<file path="src/rtl/logic_pkg.sv">
// ============================================================================
// Module      : logic_pkg
// Description : Shared encodings and widths for the logic arbiter slice.
// Revision    : 1.0 - initial release
// ============================================================================
`default_nettype none

package logic_pkg;

    localparam int DATA_W = 8;

    localparam logic OP_AND = 1'b1;
    localparam logic OP_OR  = 1'b0;

    localparam logic [DATA_W-1:0] CNT_MAX = {DATA_W{1'b1}};

    typedef enum logic [1:0] {
        IDLE = 2'd0,
        EXEC = 2'd1,
        RESP = 2'd2
    } state_t;

    // Grant counters stick at their maximum instead of wrapping.
    function automatic logic [DATA_W-1:0] sat_inc(input logic [DATA_W-1:0] value);
        logic [DATA_W-1:0] result;
        result = (value == CNT_MAX) ? value : value + 1'b1;
        return result;
    endfunction

endpackage

`default_nettype wire

</file>
<file path="src/rtl/logical.sv">
// ============================================================================
// Module      : logical
// Description : Combinational bitwise AND/OR unit selected by OP.
// Revision    : 1.0 - initial release
// ============================================================================
`default_nettype none

module logical
    import logic_pkg::*;
#(
    parameter int WIDTH = DATA_W
) (
    input  logic [WIDTH-1:0] A,
    input  logic [WIDTH-1:0] B,
    input  logic             OP,
    output logic [WIDTH-1:0] Y
);

    assign Y = (OP == OP_AND) ? (A & B) : (A | B);

endmodule

`default_nettype wire

</file>
<file path="src/rtl/logic_arbiter.sv">
// ============================================================================
// Module      : logic_arbiter
// Description : Two-requester round-robin front end for one AND/OR unit,
//               one operation in flight, with saturating grant counters.
// Revision    : 1.0 - initial release
// ============================================================================
`default_nettype none

module logic_arbiter
    import logic_pkg::*;
(
    input  logic              clk,
    input  logic              rst_n,
    input  logic              req0_valid,
    output logic              req0_ready,
    input  logic [DATA_W-1:0] req0_a,
    input  logic [DATA_W-1:0] req0_b,
    input  logic              req0_op,
    input  logic              req1_valid,
    output logic              req1_ready,
    input  logic [DATA_W-1:0] req1_a,
    input  logic [DATA_W-1:0] req1_b,
    input  logic              req1_op,
    output logic              rsp_valid,
    input  logic              rsp_ready,
    output logic [DATA_W-1:0] rsp_data,
    output logic              rsp_id,
    output logic              busy,
    output logic [DATA_W-1:0] gnt_cnt0,
    output logic [DATA_W-1:0] gnt_cnt1
);

    state_t            r_state;
    state_t            w_state_next;
    logic              w_gnt0;
    logic              w_gnt1;
    logic              w_grant;
    logic              r_last_grant;
    logic [DATA_W-1:0] r_a;
    logic [DATA_W-1:0] r_b;
    logic              r_op;
    logic              r_id;
    logic [DATA_W-1:0] r_rsp_data;
    logic              r_rsp_id;
    logic [DATA_W-1:0] r_gnt_cnt0;
    logic [DATA_W-1:0] r_gnt_cnt1;
    logic [DATA_W-1:0] w_y;

    // Arbitration and next state; a tie goes to the requester not granted last.
    always_comb begin
        w_state_next = r_state;
        w_gnt0       = 1'b0;
        w_gnt1       = 1'b0;
        case (r_state)
            IDLE: begin
                if (req0_valid && req1_valid) begin
                    w_gnt0 = r_last_grant;
                    w_gnt1 = ~r_last_grant;
                end else begin
                    w_gnt0 = req0_valid;
                    w_gnt1 = req1_valid;
                end
                if (w_gnt0 || w_gnt1) begin
                    w_state_next = EXEC;
                end
            end
            EXEC: begin
                w_state_next = RESP;
            end
            RESP: begin
                if (rsp_ready) begin
                    w_state_next = IDLE;
                end
            end
            default: begin
                w_state_next = IDLE;
            end
        endcase
    end

    assign w_grant = w_gnt0 | w_gnt1;

    always_ff @(posedge clk or negedge rst_n) begin
        if (!rst_n) begin
            r_state <= IDLE;
        end else begin
            r_state <= w_state_next;
        end
    end

    always_ff @(posedge clk or negedge rst_n) begin
        if (!rst_n) begin
            r_a          <= '0;
            r_b          <= '0;
            r_op         <= OP_OR;
            r_id         <= 1'b0;
            r_last_grant <= 1'b1;
        end else if (w_grant) begin
            r_a          <= w_gnt1 ? req1_a  : req0_a;
            r_b          <= w_gnt1 ? req1_b  : req0_b;
            r_op         <= w_gnt1 ? req1_op : req0_op;
            r_id         <= w_gnt1;
            r_last_grant <= w_gnt1;
        end
    end

    logical #(
        .WIDTH (DATA_W)
    ) u_logical (
        .A  (r_a),
        .B  (r_b),
        .OP (r_op),
        .Y  (w_y)
    );

    always_ff @(posedge clk or negedge rst_n) begin
        if (!rst_n) begin
            r_rsp_data <= '0;
            r_rsp_id   <= 1'b0;
        end else if (r_state == EXEC) begin
            r_rsp_data <= w_y;
            r_rsp_id   <= r_id;
        end
    end

    always_ff @(posedge clk or negedge rst_n) begin
        if (!rst_n) begin
            r_gnt_cnt0 <= '0;
            r_gnt_cnt1 <= '0;
        end else begin
            if (w_gnt0) begin
                r_gnt_cnt0 <= sat_inc(r_gnt_cnt0);
            end
            if (w_gnt1) begin
                r_gnt_cnt1 <= sat_inc(r_gnt_cnt1);
            end
        end
    end

    // Ready is qualified by rst_n so no requester is accepted while reset is held.
    assign req0_ready = w_gnt0 & rst_n;
    assign req1_ready = w_gnt1 & rst_n;
    assign rsp_valid  = (r_state == RESP);
    assign rsp_data   = r_rsp_data;
    assign rsp_id     = r_rsp_id;
    assign busy       = (r_state != IDLE);
    assign gnt_cnt0   = r_gnt_cnt0;
    assign gnt_cnt1   = r_gnt_cnt1;

endmodule

`default_nettype wire

</file>
<file path="config.mk">
export PLATFORM = asap7
export DESIGN_NAME = logic_arbiter
export DESIGN_NICKNAME = d
export VERILOG_FILES = /design/src/rtl/logic_pkg.sv /design/src/rtl/logical.sv /design/src/rtl/logic_arbiter.sv
export SDC_FILE = /design/constraint.sdc
export NUM_CORES = 1
export LEC_CHECK = 0
export BUFFER_PORTS_ARGS = -buffer_cell BUFx2_ASAP7_75t_R
export CAP_MARGIN = 20
export CORE_MARGIN = 1
export CORE_UTILIZATION = 30
export CORNER = WC
export DETAILED_ROUTE_END_ITERATION = 16
export PLACE_DENSITY = 0.53
export SETUP_SLACK_MARGIN = 2.0
export SYNTH_ARGS = -nofsm -noshare
export SYNTH_HDL_FRONTEND = slang
export SYNTH_SLANG_ARGS = --single-unit
</file>
<file path="constraint.sdc">
# times in ps, capacitances in fF
create_clock -name clk -period 870 [get_ports clk]
set_input_delay 174 -clock clk [delete_from_list [all_inputs] [get_ports clk]]
set_output_delay 174 -clock clk [all_outputs]
set_load 2 [all_outputs]
</file>
Yosys cells after proc, flatten, opt, wreduce, memory -nomap -nowiden

Cells that the tools add are included.

Add/sub/neg operators: 2
Eq/ne operators: 6
Muxes and demuxes: 13
Bitwise logic cells: 8
Reduce and logical (&&, ||, !) cells: 7

Operators with widths:

| cell                | number |
|---|---|
| $mux 8              | 3 |
| $add 8x1->8 const B | 2 |
| $eq 8x8->1 const B  | 2 |
| $and 8x8->8         | 1 |
| $or 8x8->8          | 1 |
| $mux 1              | 7 |
| $pmux 2 s3          | 1 |
| $reduce_and 2->1    | 3 |
| $mux 2              | 2 |
| $not 1->1           | 3 |
| $and 1x1->1         | 2 |
| $eq 2x1->1 const B  | 1 |
| $eq 2x2->1 const B  | 1 |
| $logic_not 2->1     | 1 |
| $ne 2x1->1 const B  | 1 |
| $ne 2x2->1 const B  | 1 |
| $reduce_bool 2->1   | 1 |
| $logic_and 1x1->1   | 1 |
| $logic_or 1x1->1    | 1 |
| $or 1x1->1          | 1 |

Register bits after elaboration: 46
Input bits: 39
Logic and storage cells: 46

Depth between registers and ports, before layout

Gate-level depths: netlist of run 1.

Word-level depth: 6
Mapped depth: 7
Depth with buffers taken out: 4

Modules after synthesis

Synthesis of run 1 repeated with hierarchy kept, for this count alone.

Cell total of the unflattened synthesis: 264
Area, all modules: 36.960 um^2

Modules (own cells, without submodules):

| module        | times used | cells each | area an instance (um^2) | seq. area each (um^2) |
|---|---|---|---|---|
| logic_arbiter | 1          | 255        | 35.838                  | 17.438 |
| logical       | 1          | 9          | 1.123                   | 0.000 |

Least setup slack after synthesis of run 1

Ideal clock, no wire load.

Path type: input to output
Start point: in req1_valid
End point: out req1_ready
Arrival: 336.4 ps
Setup slack: 359.6 ps
Stages: 4
Buffers on the path: 1
Cells stage by stage: INVx1 AOI211x1 BUFx6f AND2x2

Word-level cells in the longest chain between the ends: 5

Ends and longest elaborated chain:

| element               | RTL line             | RTL |
|---|---|---|
| start: declaration    | logic_arbiter.sv:19  | `input logic req1_valid,` |
| $logic_and 1x1->1     | logic_arbiter.sv:56  | `if (req0_valid && req1_valid) begin` |
| $mux 1 *              | logic_arbiter.sv:56  |  |
| $mux 1 * (2 in a row) | logic_arbiter.sv:54  | `case (r_state)` |
| $and 1x1->1 *         | logic_arbiter.sv:142 | `assign req1_ready = w_gnt1 & rst_n;` |
| end: declaration      | logic_arbiter.sv:20  | `output logic req1_ready,` |

Mark *: on every way between the ends. The rest lies on a longest branch, timed or not. The select of a mux whose other input is x is not followed.

Worst setup path after layout of run 1

Start point: reg r_state[0]
End point: out req1_ready

Word-level cells in the longest chain between the ends: 3

Ends and longest elaborated chain:

| element                  | RTL line             | RTL |
|---|---|---|
| start: declaration       | logic_arbiter.sv:33  | `state_t r_state;` |
| start signal: assignment | logic_arbiter.sv:87  | `r_state <= w_state_next;` |
| $logic_not 2->1          | logic_arbiter.sv:54  |  |
| $mux 1                   | logic_arbiter.sv:54  |  |
| $and 1x1->1              | logic_arbiter.sv:142 |  |

Every way passes these cells.

==> qor.csv, run 1 <==
stage,metric,value,unit
worst_setup_path,crit_type,reg2out,
power,p_seq_frac,0.394,
synth,synth_area_leader_cell,DFFASRHQNx1,
synth,yosys-top-cells-area,"DFFASRHQNx1 47%, OR3x1 8.7%, INVx1 6.0%",
grt,track_usage,0.0534,
sta,fmax,1610,MHz
synth,ys_seq_elements,46,
floorplanning,die_h,13.1,um
worst_setup_path,critPathBufInv,2,
sta,fin_crit,621,ps
detailed_routing,drtIter0Drc,70,
cts,cts_max_path_buffers,2,
placed_design,gp_routability_congestion,0.520,
cts,postCtsSetupBuffers,0,
power,max-vdd-ir-drop,2160,uV
cts,cts_buffers,5,
worst_setup_path,path_delay_family,flip-flops,
sta,post-route-period-util,0.714,
floorplanning,start_util,0.311,
worst_setup_path,slowest_stage,DFFASRHQNx1,
grt,m2_usage,0.123,
detailed_routing,drtPass1Iterations,4,
sta,setup_ws,249,ps
synth,post-synth-top-area-fraction,0.469,
detailed_routing,m4_length,64,um
floorplanning,top_level_ports,68,
placed_design,dp_slack,283,ps
grt,grt_max_degree,38,
worst_setup_path,setup.worst_path.start_class,register,
worst_setup_path,crit_chain,"NAND2x2, AOI211x1, BUFx2, AND2x2, BUFx2",
floorplanning,fp-row-count,40,
flow_run,drv_cap,0,
floorplanning,dieArea,172,um^2
detailed_routing,wl_m3,338,um
power,power_frac_clock,0.102,
grt,m3_usage,0.0998,
sta,finalClockSkew,5.04,ps
detailed_routing,drt-wirelength-per-cell,1.71,um
detailed_routing,m2_length,308,um
placed_design,port_buffers,67,
grt,grt_pass1_wl,1.20,mm
worst_setup_path,crit_top_cell,BUFx2,
sta,slew_headroom,0.234,
detailed_routing,route.detailed.drc,0,
sta,slew_violations,0,
cts,clk_latency,81,ps
sta,setup_viol,0,
hold_path,min_path_type,reg2reg,
outcome,status,finished clean,
cts,cts_resized,0,
synth,syn_area_per_cell,0.141,um^2
worst_setup_path,required,696,ps
synth,yosysWarnings,1,
cts,cts_max_level,2,
detailed_routing,vias_per_cell,5.87,
power,power,0.264,mW
final_layout,area_delta_synth_final,18.8,%
grt,use_m4,0.0199,
synth,ys_seq_area_frac,0.469,
cts,cts_tree,done,
sta,rsz0062_at_grt,false,
grt,grt_pass1_vias,2429,
detailed_routing,vias,2570,
final_layout,nFillCells,627,
placed_design,post_dp_cell_area,43.4,um^2
grt,gr-max-usage-layer,M2,
sta,tightest_slew,245,ps
cts,hold_buffers,0,
final_layout,post-route-util,0.369,
grt,grt-ovfl-total,0,
worst_setup_path,max_stage_delay,123,ps
sta,fin_setup_tns,0,ps
floorplanning,coreArea,120,um^2
worst_setup_path,crit_path_max_fanout,25,
detailed_routing,antenna_left,0,
worst_setup_path,cp.arrival,447,ps
final_layout,antennaDiodeCount,0,
power,power.density,5970,nW/um^2
synth,netlist_instances,263,
detailed_routing,routed_wl,749,um
cts,cts-root-buf,BUFx4,
placed_design,dp_hpwl,557,um
cts,cts_num_sinks,46,
final_layout,layout.nets,397,
floorplanning,die_w,13.1,um
synth,synth_area,37.2,um^2
final_layout,layout-drive-gt1-share,0.374,
power,swShare,0.373,
power,p_int,0.165,mW
power,combPwrFrac,0.504,
worst_setup_path,worstSetupEndpointType,output port,
final_layout,final_cell_area,44.1,um^2
cts,cts.clk_slew.worst_paths,39,ps
power,p_sw,0.0983,mW
sta,hold_violations,0,
power,leakage,372,nW
synth,yosysUniqueCellTypes,29,
-- flip-flops by register name, indices dropped and copies added, names as in the netlist --
signal	flops
gnt_cnt0	8
gnt_cnt1	8
r_a	8
r_b	8
rsp_data	8
r_state	2
r_id	1
r_last_grant	1
r_op	1
rsp_id	1
-- area by class of cell --
type | count | area (um^2) | share of cell area
Clock inverter | 1 | 0.0729 | 0.00165
Timing Repair Buffer | 70 | 5.10 | 0.116
Tap cell | 80 | 2.33 | 0.0529
Inverter | 52 | 2.30 | 0.0522
Multi-Input combinational cell | 137 | 14.2 | 0.321
Tie cell | 46 | 2.01 | 0.0456
Clock buffer | 6 | 0.685 | 0.0155
Sequential cell | 46 | 17.4 | 0.395
-- worst paths after layout --
| check | start | endpoint | slack [ps] | depth (start not counted) |
|---|---|---|---|---|
| setup / recovery | r_state[0]$_DFFE_PN0P_ | req1_ready | 249 | 5 |
| hold / removal | gnt_cnt0[3]$_DFFE_PN0P_ | gnt_cnt0[3]$_DFFE_PN0P_ | 89 | 1 |
| setup reg to reg | r_state[0]$_DFFE_PN0P_ | r_b[1]$_DFFE_PN0P_ | 428 | 4 |
| hold reg to reg | gnt_cnt0[3]$_DFFE_PN0P_ | gnt_cnt0[3]$_DFFE_PN0P_ | 89 | 1 |
| max in group asynchronous | rst_n | r_last_grant$_DFFE_PN1P_ | 611 | 2 |
| min in group asynchronous | rst_n | rsp_data[7]$_DFFE_PN0P_ | 100 | 1 |
-- through the flow --
| step | std cells | hold WS [ps] |
|---|---|---|
| 6_report | 438 | 88.9 |
| 5_1_grt | 438 | 92.0 |
| 2_1_floorplan | 308 | 84.8 |
| 3_5_place_dp | 431 | 90.7 |
| 4_1_cts | 438 | 90.2 |
| 3_3_place_gp | 431 | 90.8 |
-- worst reg2reg max path: stages, from the launching register on --
cell         delay (ps)
DFFASRHQNx1         123
NAND2x2              53
AO21x2              110
INVx3                79
OA211x2              71
-- power groups by stage --
| stage | combinational, mW | sequential, mW | clock, mW |
|---|---|---|---|
| final | 0.133 | 0.104 | 0.0269 |
| after global routing | 0.141 | 0.106 | 0.0292 |
| after CTS | 0.135 | 0.104 | 0.0276 |
| after detailed placement | 0.134 | 0.106 | 0 |
| after global placement | 0.134 | 0.105 | 0 |
| after floorplan | 0.139 | 0.103 | 0 |
-- synth_stat cells, drive strengths merged --
cell type / instances
NOR3: 1
OAI21: 1
AOI211: 1
INV: 52
MAJ: 8
AO21: 7
NOR2: 8
NAND2: 11
AND5: 1
BUF: 27
DFFASRHQN: 46
AOI22: 2
OA21: 15
OA211: 17
TIEHI: 1
XNOR2: 5
OR2: 2
AO211: 1
AND4: 2
AOI21: 2
AND3: 1
OR4: 9
OR3: 37
AND2: 6
-- placed cells by master, fill, tap and decap left out, types with 5 or more instances in the layout --
cell and count:
NOR2x1 8, XNOR2x2 5, OA21x2 15, MAJx2 8, DFFASRHQNx1 46, OA211x2 17, OR3x1 37, NAND2x1 10
AO21x1 6, INVx1 51, AND2x2 6, BUFx4 5, TIEHIx1 46, BUFx2 70, OR4x1 9
-- cells by family (layout without fill, tap and decap cells) --
family | after synthesis | after routing | synth area share
xor+xnor | 5 | 5 | 0.0216
fa+ha+maj | 8 | 8 | 0.0282
other cells | 1 | 46 | 0.00118
simple gates | 78 | 78 | 0.192
flops | 46 | 46 | 0.469
buf+inv | 79 | 129 | 0.148
compound gates | 46 | 46 | 0.139
-- per-layer routing --
| metal | up-vias | part of all wire |
|---|---|---|
| M6 | 0 | 0 |
| M1 | 990 | - |
| M7 | - | 0 |
| M3 | 139 | 0.45 |
| M2 | 1403 | 0.41 |
| M5 | 0 | 0.048 |
| M4 | 38 | 0.085 |
Power figures use the tool's default switching activity.
==> run 2: changes to the inputs <==
==> constraint.sdc (replaced) <==
# times in ps, capacitances in fF
create_clock -name clk -period 603 [get_ports clk]
set_input_delay 120.6 -clock clk [delete_from_list [all_inputs] [get_ports clk]]
set_output_delay 120.6 -clock clk [all_outputs]
set_load 2 [all_outputs]
==> run 2 against run 1 <==
  * Global-route usage up 0.20 points
  * Clock skew up 0.19 ps
  * Count of clock-buffer cells in the layout up 2
  * Largest power group unchanged
  * Worst hold slack worse by 46 ps
  * Register-to-register slack worse by 270 ps
  * Routed wire length up 3.7%
  * First-iteration DRC count up 10%
==> qor.csv, run 2 (synthesis gave the netlist of run 1 again) <==
stage,metric,value,unit,change
outcome,status,finished clean,,unchanged
worst_setup_path,max_stage_delay,124,ps,was 123 ps
final_layout,layout-drive-gt1-share,0.374,,unchanged
worst_setup_path,ff2ff_setup_slack,158,ps,was 428 ps
detailed_routing,route.detailed.drc,0,,unchanged
sta,hold_violations,0,,unchanged
sta,setup_viol,0,,unchanged
final_layout,area_delta_synth_final,19.1,%,was 18.8%
worst_setup_path,critPathBufInv,1,,was 2
sta,fin_crit,497,ps,
worst_setup_path,r2r-end,r_a[5]$_DFFE_PN0P_,,was r_b[1]$_DFFE_PN0P_
floorplanning,start_util,0.311,,unchanged
final_layout,nFillCells,636,,was 627
placed_design,gp_routability_congestion,0.515,,was 0.520
grt,grt-ovfl-total,0,,unchanged
detailed_routing,drtPass1Iterations,4,,unchanged
detailed_routing,vias_per_cell,6.07,,was 5.87
grt,grt_pass1_wl,1.23,mm,was 1.20 mm
cts,hold_buffers,0,,unchanged
worst_setup_path,cp.arrival,376,ps,was 447 ps
placed_design,dp_hpwl,558,um,was 557 um
worst_setup_path,reg2reg_from,r_state[0]$_DFFE_PN0P_,,unchanged
floorplanning,die_w,13.1,um,unchanged
worst_setup_path,crit_path_max_fanout,7,,was 25
cts,clk_latency,83,ps,was 81 ps
power,max-vdd-ir-drop,2800,uV,was 2160 uV
sta,post-route-period-util,0.824,,
final_layout,layout.nets,396,,was 397
placed_design,port_buffers,67,,unchanged
sta,slew_violations,0,,unchanged
floorplanning,fp-row-count,40,,unchanged
hold_path,min_path_type,in2async,,was reg2reg
cts,postCtsSetupBuffers,0,,unchanged
worst_setup_path,setup.worst_path.start_class,register,,unchanged
grt,grt_max_degree,38,,unchanged
flow_run,drv_cap,0,,unchanged
cts,cts_tree,done,,unchanged
worst_setup_path,reg2regPathDepth,4,,unchanged
sta,setup_ws,106,ps,was 249 ps
cts,cts_buffers,5,,unchanged
floorplanning,coreArea,120,um^2,unchanged
detailed_routing,vias,2657,,was 2570
floorplanning,die_h,13.1,um,unchanged
sta,tightest_slew,239,ps,was 245 ps
cts,cts.clk_slew.worst_paths,39,ps,about the same
grt,track_usage,0.0554,,was 0.0534
cts,cts_num_sinks,46,,unchanged
worst_setup_path,path_delay_family,simple AND/OR/NAND/NOR gates,,was flip-flops
cts,cts_max_path_buffers,2,,unchanged
worst_setup_path,crit_type,reg2out,,unchanged
power,power.density,8740,nW/um^2,was 5970 nW/um^2
detailed_routing,drtIter0Drc,77,,was 70
final_layout,final_common_cell,BUFx2,,unchanged
cts,cts_resized,0,,unchanged
sta,fin_setup_tns,0,ps,unchanged
cts,cts-root-buf,BUFx4,,unchanged
final_layout,layout_common_cells,"70 x BUFx2, 51 x INVx1, 46 x DFFASRHQNx1, 46 x TIEHIx1, 37 x OR3x1",,unchanged
power,leakage,375,nW,was 372 nW
sta,fmax,2010,MHz,
sta,rsz0062_at_grt,false,,unchanged
sta,slew_headroom,0.252,,was 0.234
detailed_routing,antenna_left,0,,unchanged
detailed_routing,routed_wl,777,um,was 749 um
cts,cts_max_level,2,,unchanged
worst_setup_path,crit_chain,"NAND2x2, NOR3x1, AND2x2, BUFx2",,"was NAND2x2, AOI211x1, BUFx2, AND2x2, BUFx2"
sta,finalClockSkew,5.23,ps,was 5.04 ps
grt,grt_pass1_vias,2478,,was 2429
placed_design,dp_slack,145,ps,was 283 ps
worst_setup_path,worstSetupEndpointType,output port,,unchanged
final_layout,antennaDiodeCount,0,,unchanged
floorplanning,top_level_ports,68,,unchanged
worst_setup_path,required,482,ps,was 696 ps
detailed_routing,drt-wirelength-per-cell,1.77,um,was 1.71 um
floorplanning,dieArea,172,um^2,unchanged
worst_setup_path,slowest_stage,DFFASRHQNx1,,unchanged
-- run 2: layer usage --
| layer | vias up | routed length (um) | track usage |
|---|---|---|---|
| M4 | 43 | 69 | 0.0215 |
| M2 | 1465 | 309 | 0.129 |
| M1 | 989 | - | - |
| M5 | 0 | 39 | 0.0233 |
| M6 | 0 | 0 | 0 |
| M7 | - | 0 | 0 |
| M3 | 160 | 359 | 0.0997 |
-- run 2: worst max-delay path by stage --
stage / startpoint / endpoint / slack [ps] / cells after the start
after global routing: r_state[0]$_DFFE_PN0P_ / req0_ready / 84 / 4
final: r_state[0]$_DFFE_PN0P_ / req0_ready / 106 / 4
after detailed placement: req0_valid / r_a[4]$_DFFE_PN0P_ / 145 / 5
after floorplan: r_state[0]$_DFFE_PN0P_ / req1_ready / 179 / 4
after global placement: req0_valid / r_b[7]$_DFFE_PN0P_ / 145 / 5
after CTS: r_state[0]$_DFFE_PN0P_ / req0_ready / 102 / 4
-- run 2: layout make-up --
class / count / area [um^2] / area share
Sequential cell: 46 / 17.4 / 0.394
Multi-Input combinational cell: 137 / 14.2 / 0.320
Timing Repair Buffer: 69 / 5.03 / 0.114
Tap cell: 80 / 2.33 / 0.0527
Inverter: 52 / 2.30 / 0.0520
Tie cell: 46 / 2.01 / 0.0455
Clock buffer: 8 / 0.962 / 0.0217
-- run 2: metrics by stage --
stage / cells / total power, mW / hold slack [ps] / util / area, um^2
after floorplan: 308 / 0.350 / 77.8 / - / 39.1
after global placement: 430 / 0.344 / 90.2 / 0.362 / 43.3
after detailed placement: 430 / 0.345 / 91.6 / 0.362 / 43.3
after CTS: 438 / 0.390 / 43.3 / 0.370 / 44.3
after global routing: 438 / 0.406 / 41.7 / 0.370 / 44.3
final: 438 / 0.387 / 43.1 / 0.370 / 44.3
-- run 2: report_power, final --
group          total, mW  internal (mW)  leakage, nW  switching [mW]
sequential         0.150          0.124          120          0.0259
clock             0.0454         0.0228         16.7          0.0226
combinational      0.191         0.0970          238          0.0939
-- run 2: worst reg2reg max path, stage by stage, from the launching register on --
cell	delay, ps
DFFASRHQNx1	124
NAND2x2	53
AO21x2	110
INVx3	80
OA211x2	73
==> run 3: changes to the inputs <==
--- a/config.mk
+++ b/config.mk
@@ -11,7 +11,7 @@
 export CORE_UTILIZATION = 30
 export CORNER = WC
 export DETAILED_ROUTE_END_ITERATION = 16
-export PLACE_DENSITY = 0.53
+export PLACE_DENSITY = 0.55
 export SETUP_SLACK_MARGIN = 2.0
 export SYNTH_ARGS = -nofsm -noshare
 export SYNTH_HDL_FRONTEND = slang
==> constraint.sdc (replaced) <==
# times in ps, capacitances in fF
create_clock -name clk -period 410 [get_ports clk]
set_input_delay 82 -clock clk [delete_from_list [all_inputs] [get_ports clk]]
set_output_delay 82 -clock clk [all_outputs]
set_load 2 [all_outputs]
==> run 3 against run 2 <==
  * The run now ends with setup timing unresolved
  * Critical path depth is the same
  * Register-to-register slack lost 150 ps
  * Via count grew 3.8%
  * Final area grew 5.5%
  * Die area is the same
  * Non-clock buffer count grew 20
  * Worst hold slack lost 12 ps
  * Routed wire length grew 10%
  * Critical path type unchanged
  * Critical endpoint is now req1_ready
  * Largest cell class unchanged
  * Highest routed layer unchanged
==> qor.csv, run 3 (synthesis gave the netlist of run 1 again) <==
stage,metric,value,unit,change
worst_setup_path,reg2regPathDepth,6,,was 4
floorplanning,die_w,13.1,um,unchanged
detailed_routing,drt-wirelength-per-cell,1.86,um,was 1.77 um
hold_path,hold_path_depth,3,,
detailed_routing,drtIter0Drc,87,,was 77
power,p_sw,0.225,mW,was 0.142 mW
worst_setup_path,crit_type,reg2out,,unchanged
cts,cts_buffers,5,,unchanged
flow_run,drv_cap,0,,unchanged
worst_setup_path,max_stage_delay,117,ps,was 124 ps
sta,rsz0062_at_grt,true,,was false
detailed_routing,vias,2759,,was 2657
power,power_frac_clock,0.110,,was 0.117
sta,hold_violations,0,,unchanged
hold_path,min_path_type,in2reg,,was in2async
cts,cts-root-buf,BUFx4,,unchanged
power,power.density,13100,nW/um^2,was 8740 nW/um^2
floorplanning,dieArea,172,um^2,unchanged
grt,m3_usage,0.116,,was 0.0997
placed_design,port_buffers,67,,unchanged
detailed_routing,drtPass1Iterations,3,,was 4
final_layout,antennaDiodeCount,0,,unchanged
placed_design,dp_slack,39.1,ps,was 145 ps
final_layout,post-route-util,0.390,,was 0.370
sta,post-route-period-util,1.01,,
worst_setup_path,ff2ff_setup_slack,10,ps,was 158 ps
grt,m2_usage,0.136,,was 0.129
grt,use_m4,0.0233,,was 0.0215
grt,grt_pass1_wl,1.33,mm,was 1.23 mm
floorplanning,die_h,13.1,um,unchanged
detailed_routing,routed_wl,855,um,was 777 um
floorplanning,fp-row-count,40,,unchanged
power,p_int,0.387,mW,was 0.244 mW
cts,cts_max_level,2,,unchanged
final_layout,layout.nets,417,,was 396
placed_design,gp_routability_congestion,0.501,,was 0.515
grt,grt_pass1_vias,2618,,was 2478
cts,cts.clk_slew.worst_paths,42,ps,was 39 ps
grt,gr-max-usage-layer,M2,,unchanged
cts,cts_max_path_buffers,2,,unchanged
detailed_routing,route.detailed.drc,0,,unchanged
sta,slew_headroom,0.491,,was 0.252
floorplanning,top_level_ports,68,,unchanged
sta,fmax,2420,MHz,
placed_design,dp_hpwl,588,um,was 558 um
worst_setup_path,worstSetupEndpointType,output port,,unchanged
sta,finalClockSkew,6.18,ps,was 5.23 ps
sta,slew_violations,0,,unchanged
outcome,failed_checks,setup timing,,
power,leakage,423,nW,was 375 nW
grt,grt-ovfl-total,0,,unchanged
floorplanning,coreArea,120,um^2,unchanged
detailed_routing,vias_per_cell,6.01,,was 6.07
cts,cts_num_sinks,46,,unchanged
grt,track_usage,0.0603,,was 0.0554
final_layout,fin_cells,459,,was 438
cts,cts_tree,done,,unchanged
sta,setup_ws,-3.43,ps,was 106 ps
outcome,status,finished with violations,,was finished clean
worst_setup_path,crit_chain,"NAND2x2, AOI211x1, AND2x2, BUFx6f",,"was NAND2x2, NOR3x1, AND2x2, BUFx2"
worst_setup_path,setup.worst_path.start_class,register,,unchanged
final_layout,area_delta_synth_final,25.6,%,was 19.1%
final_layout,layout_common_cells,"77 x BUFx2, 50 x INVx1, 46 x DFFASRHQNx1, 46 x TIEHIx1, 37 x OR3x1",,"was 70 x BUFx2, 51 x INVx1, 46 x DFFASRHQNx1, 46 x TIEHIx1, 37 x OR3x1"
worst_setup_path,required,328,ps,was 482 ps
floorplanning,start_util,0.311,,unchanged
cts,clk_latency,83,ps,about the same
sta,fin_crit,413,ps,
final_layout,layout-drive-gt1-share,0.412,,was 0.374
power,max-vdd-ir-drop,4720,uV,was 2800 uV
grt,grt_max_degree,34,,was 38
power,p_seq_frac,0.350,,was 0.388
power,swShare,0.367,,was 0.368
power,power,0.612,mW,was 0.387 mW
placed_design,dp_cells,442,,was 430
worst_setup_path,cp.arrival,331,ps,was 376 ps
worst_setup_path,crit_path_max_fanout,3,,was 7
final_layout,final_common_cell,BUFx2,,unchanged
sta,setup_viol,2,,was 0
sta,tightest_slew,163,ps,was 239 ps
worst_setup_path,slowest_stage,DFFASRHQNx1,,unchanged
power,combPwrFrac,0.540,,was 0.494
detailed_routing,antenna_left,0,,unchanged
[run 3: stage by stage]
stage / TNS, ps / hold WS [ps] / instance area, um^2
final: -5.15 / 30.8 / 46.7
after floorplan: 0 / 39.2 / 39.1
after global placement: 0 / 86.8 / 44.3
after detailed placement: 0 / 90.6 / 44.3
after CTS: -13.9 / 28.8 / 46.7
after global routing: -35.6 / 25.7 / 46.7
[run 3: layout make-up]
class                           count  area [um^2]
Fill cell                         607         72.9
Sequential cell                    46         17.4
Multi-Input combinational cell    138         14.4
Timing Repair Buffer               89         7.19
Tap cell                           80         2.33
Inverter                           52         2.32
Tie cell                           46         2.01
Clock buffer                        7        0.889
Clock inverter                      1       0.0875
[run 3: worst paths after layout]
path                                    startpoint                       to
min reg2reg                gnt_cnt1[2]$_DFFE_PN0P_  gnt_cnt1[2]$_DFFE_PN0P_
max reg2reg                 r_state[0]$_DFFE_PN0P_       r_a[6]$_DFFE_PN0P_
min                                      rsp_ready   r_state[1]$_DFFE_PN0P_
min in group asynchronous                    rst_n  gnt_cnt1[5]$_DFFE_PN0P_
max in group asynchronous                    rst_n  rsp_data[1]$_DFFE_PN0P_
max                         r_state[0]$_DFFE_PN0P_               req1_ready
[run 3: metal layers]
layer | wire length, um | vias up
M3 | 401 | 156
M2 | 337 | 1533
M6 | 0 | 0
M1 | - | 1034
M7 | 0 | -
M5 | 35 | 0
M4 | 80 | 36
[run 3: power by group through the flow]
stage	clock, mW	sequential, mW	combinational [mW]
floorplan	0	0.219	0.295
global placement	0	0.217	0.305
detailed placement	0	0.218	0.306
CTS	0.0690	0.215	0.334
global route	0.0720	0.218	0.349
finish	0.0670	0.214	0.330
[run 3: critical path: cells and delay by family (launching register included)]
kind	cells	cell delay (ps)
AOI/OAI and AO/OA	1	26
buffers and inverters	1	27
and+or+nand+nor	2	77
DFF	1	117
[run 3: timing repair]
item                       4_1_cts  5_1_grt
setup buffers                    5        0
setup endpoints to repair        2       12
hold buffers                     0        0
pin swaps                        5        1
gates cloned                     5        0
gates resized for setup         19        0
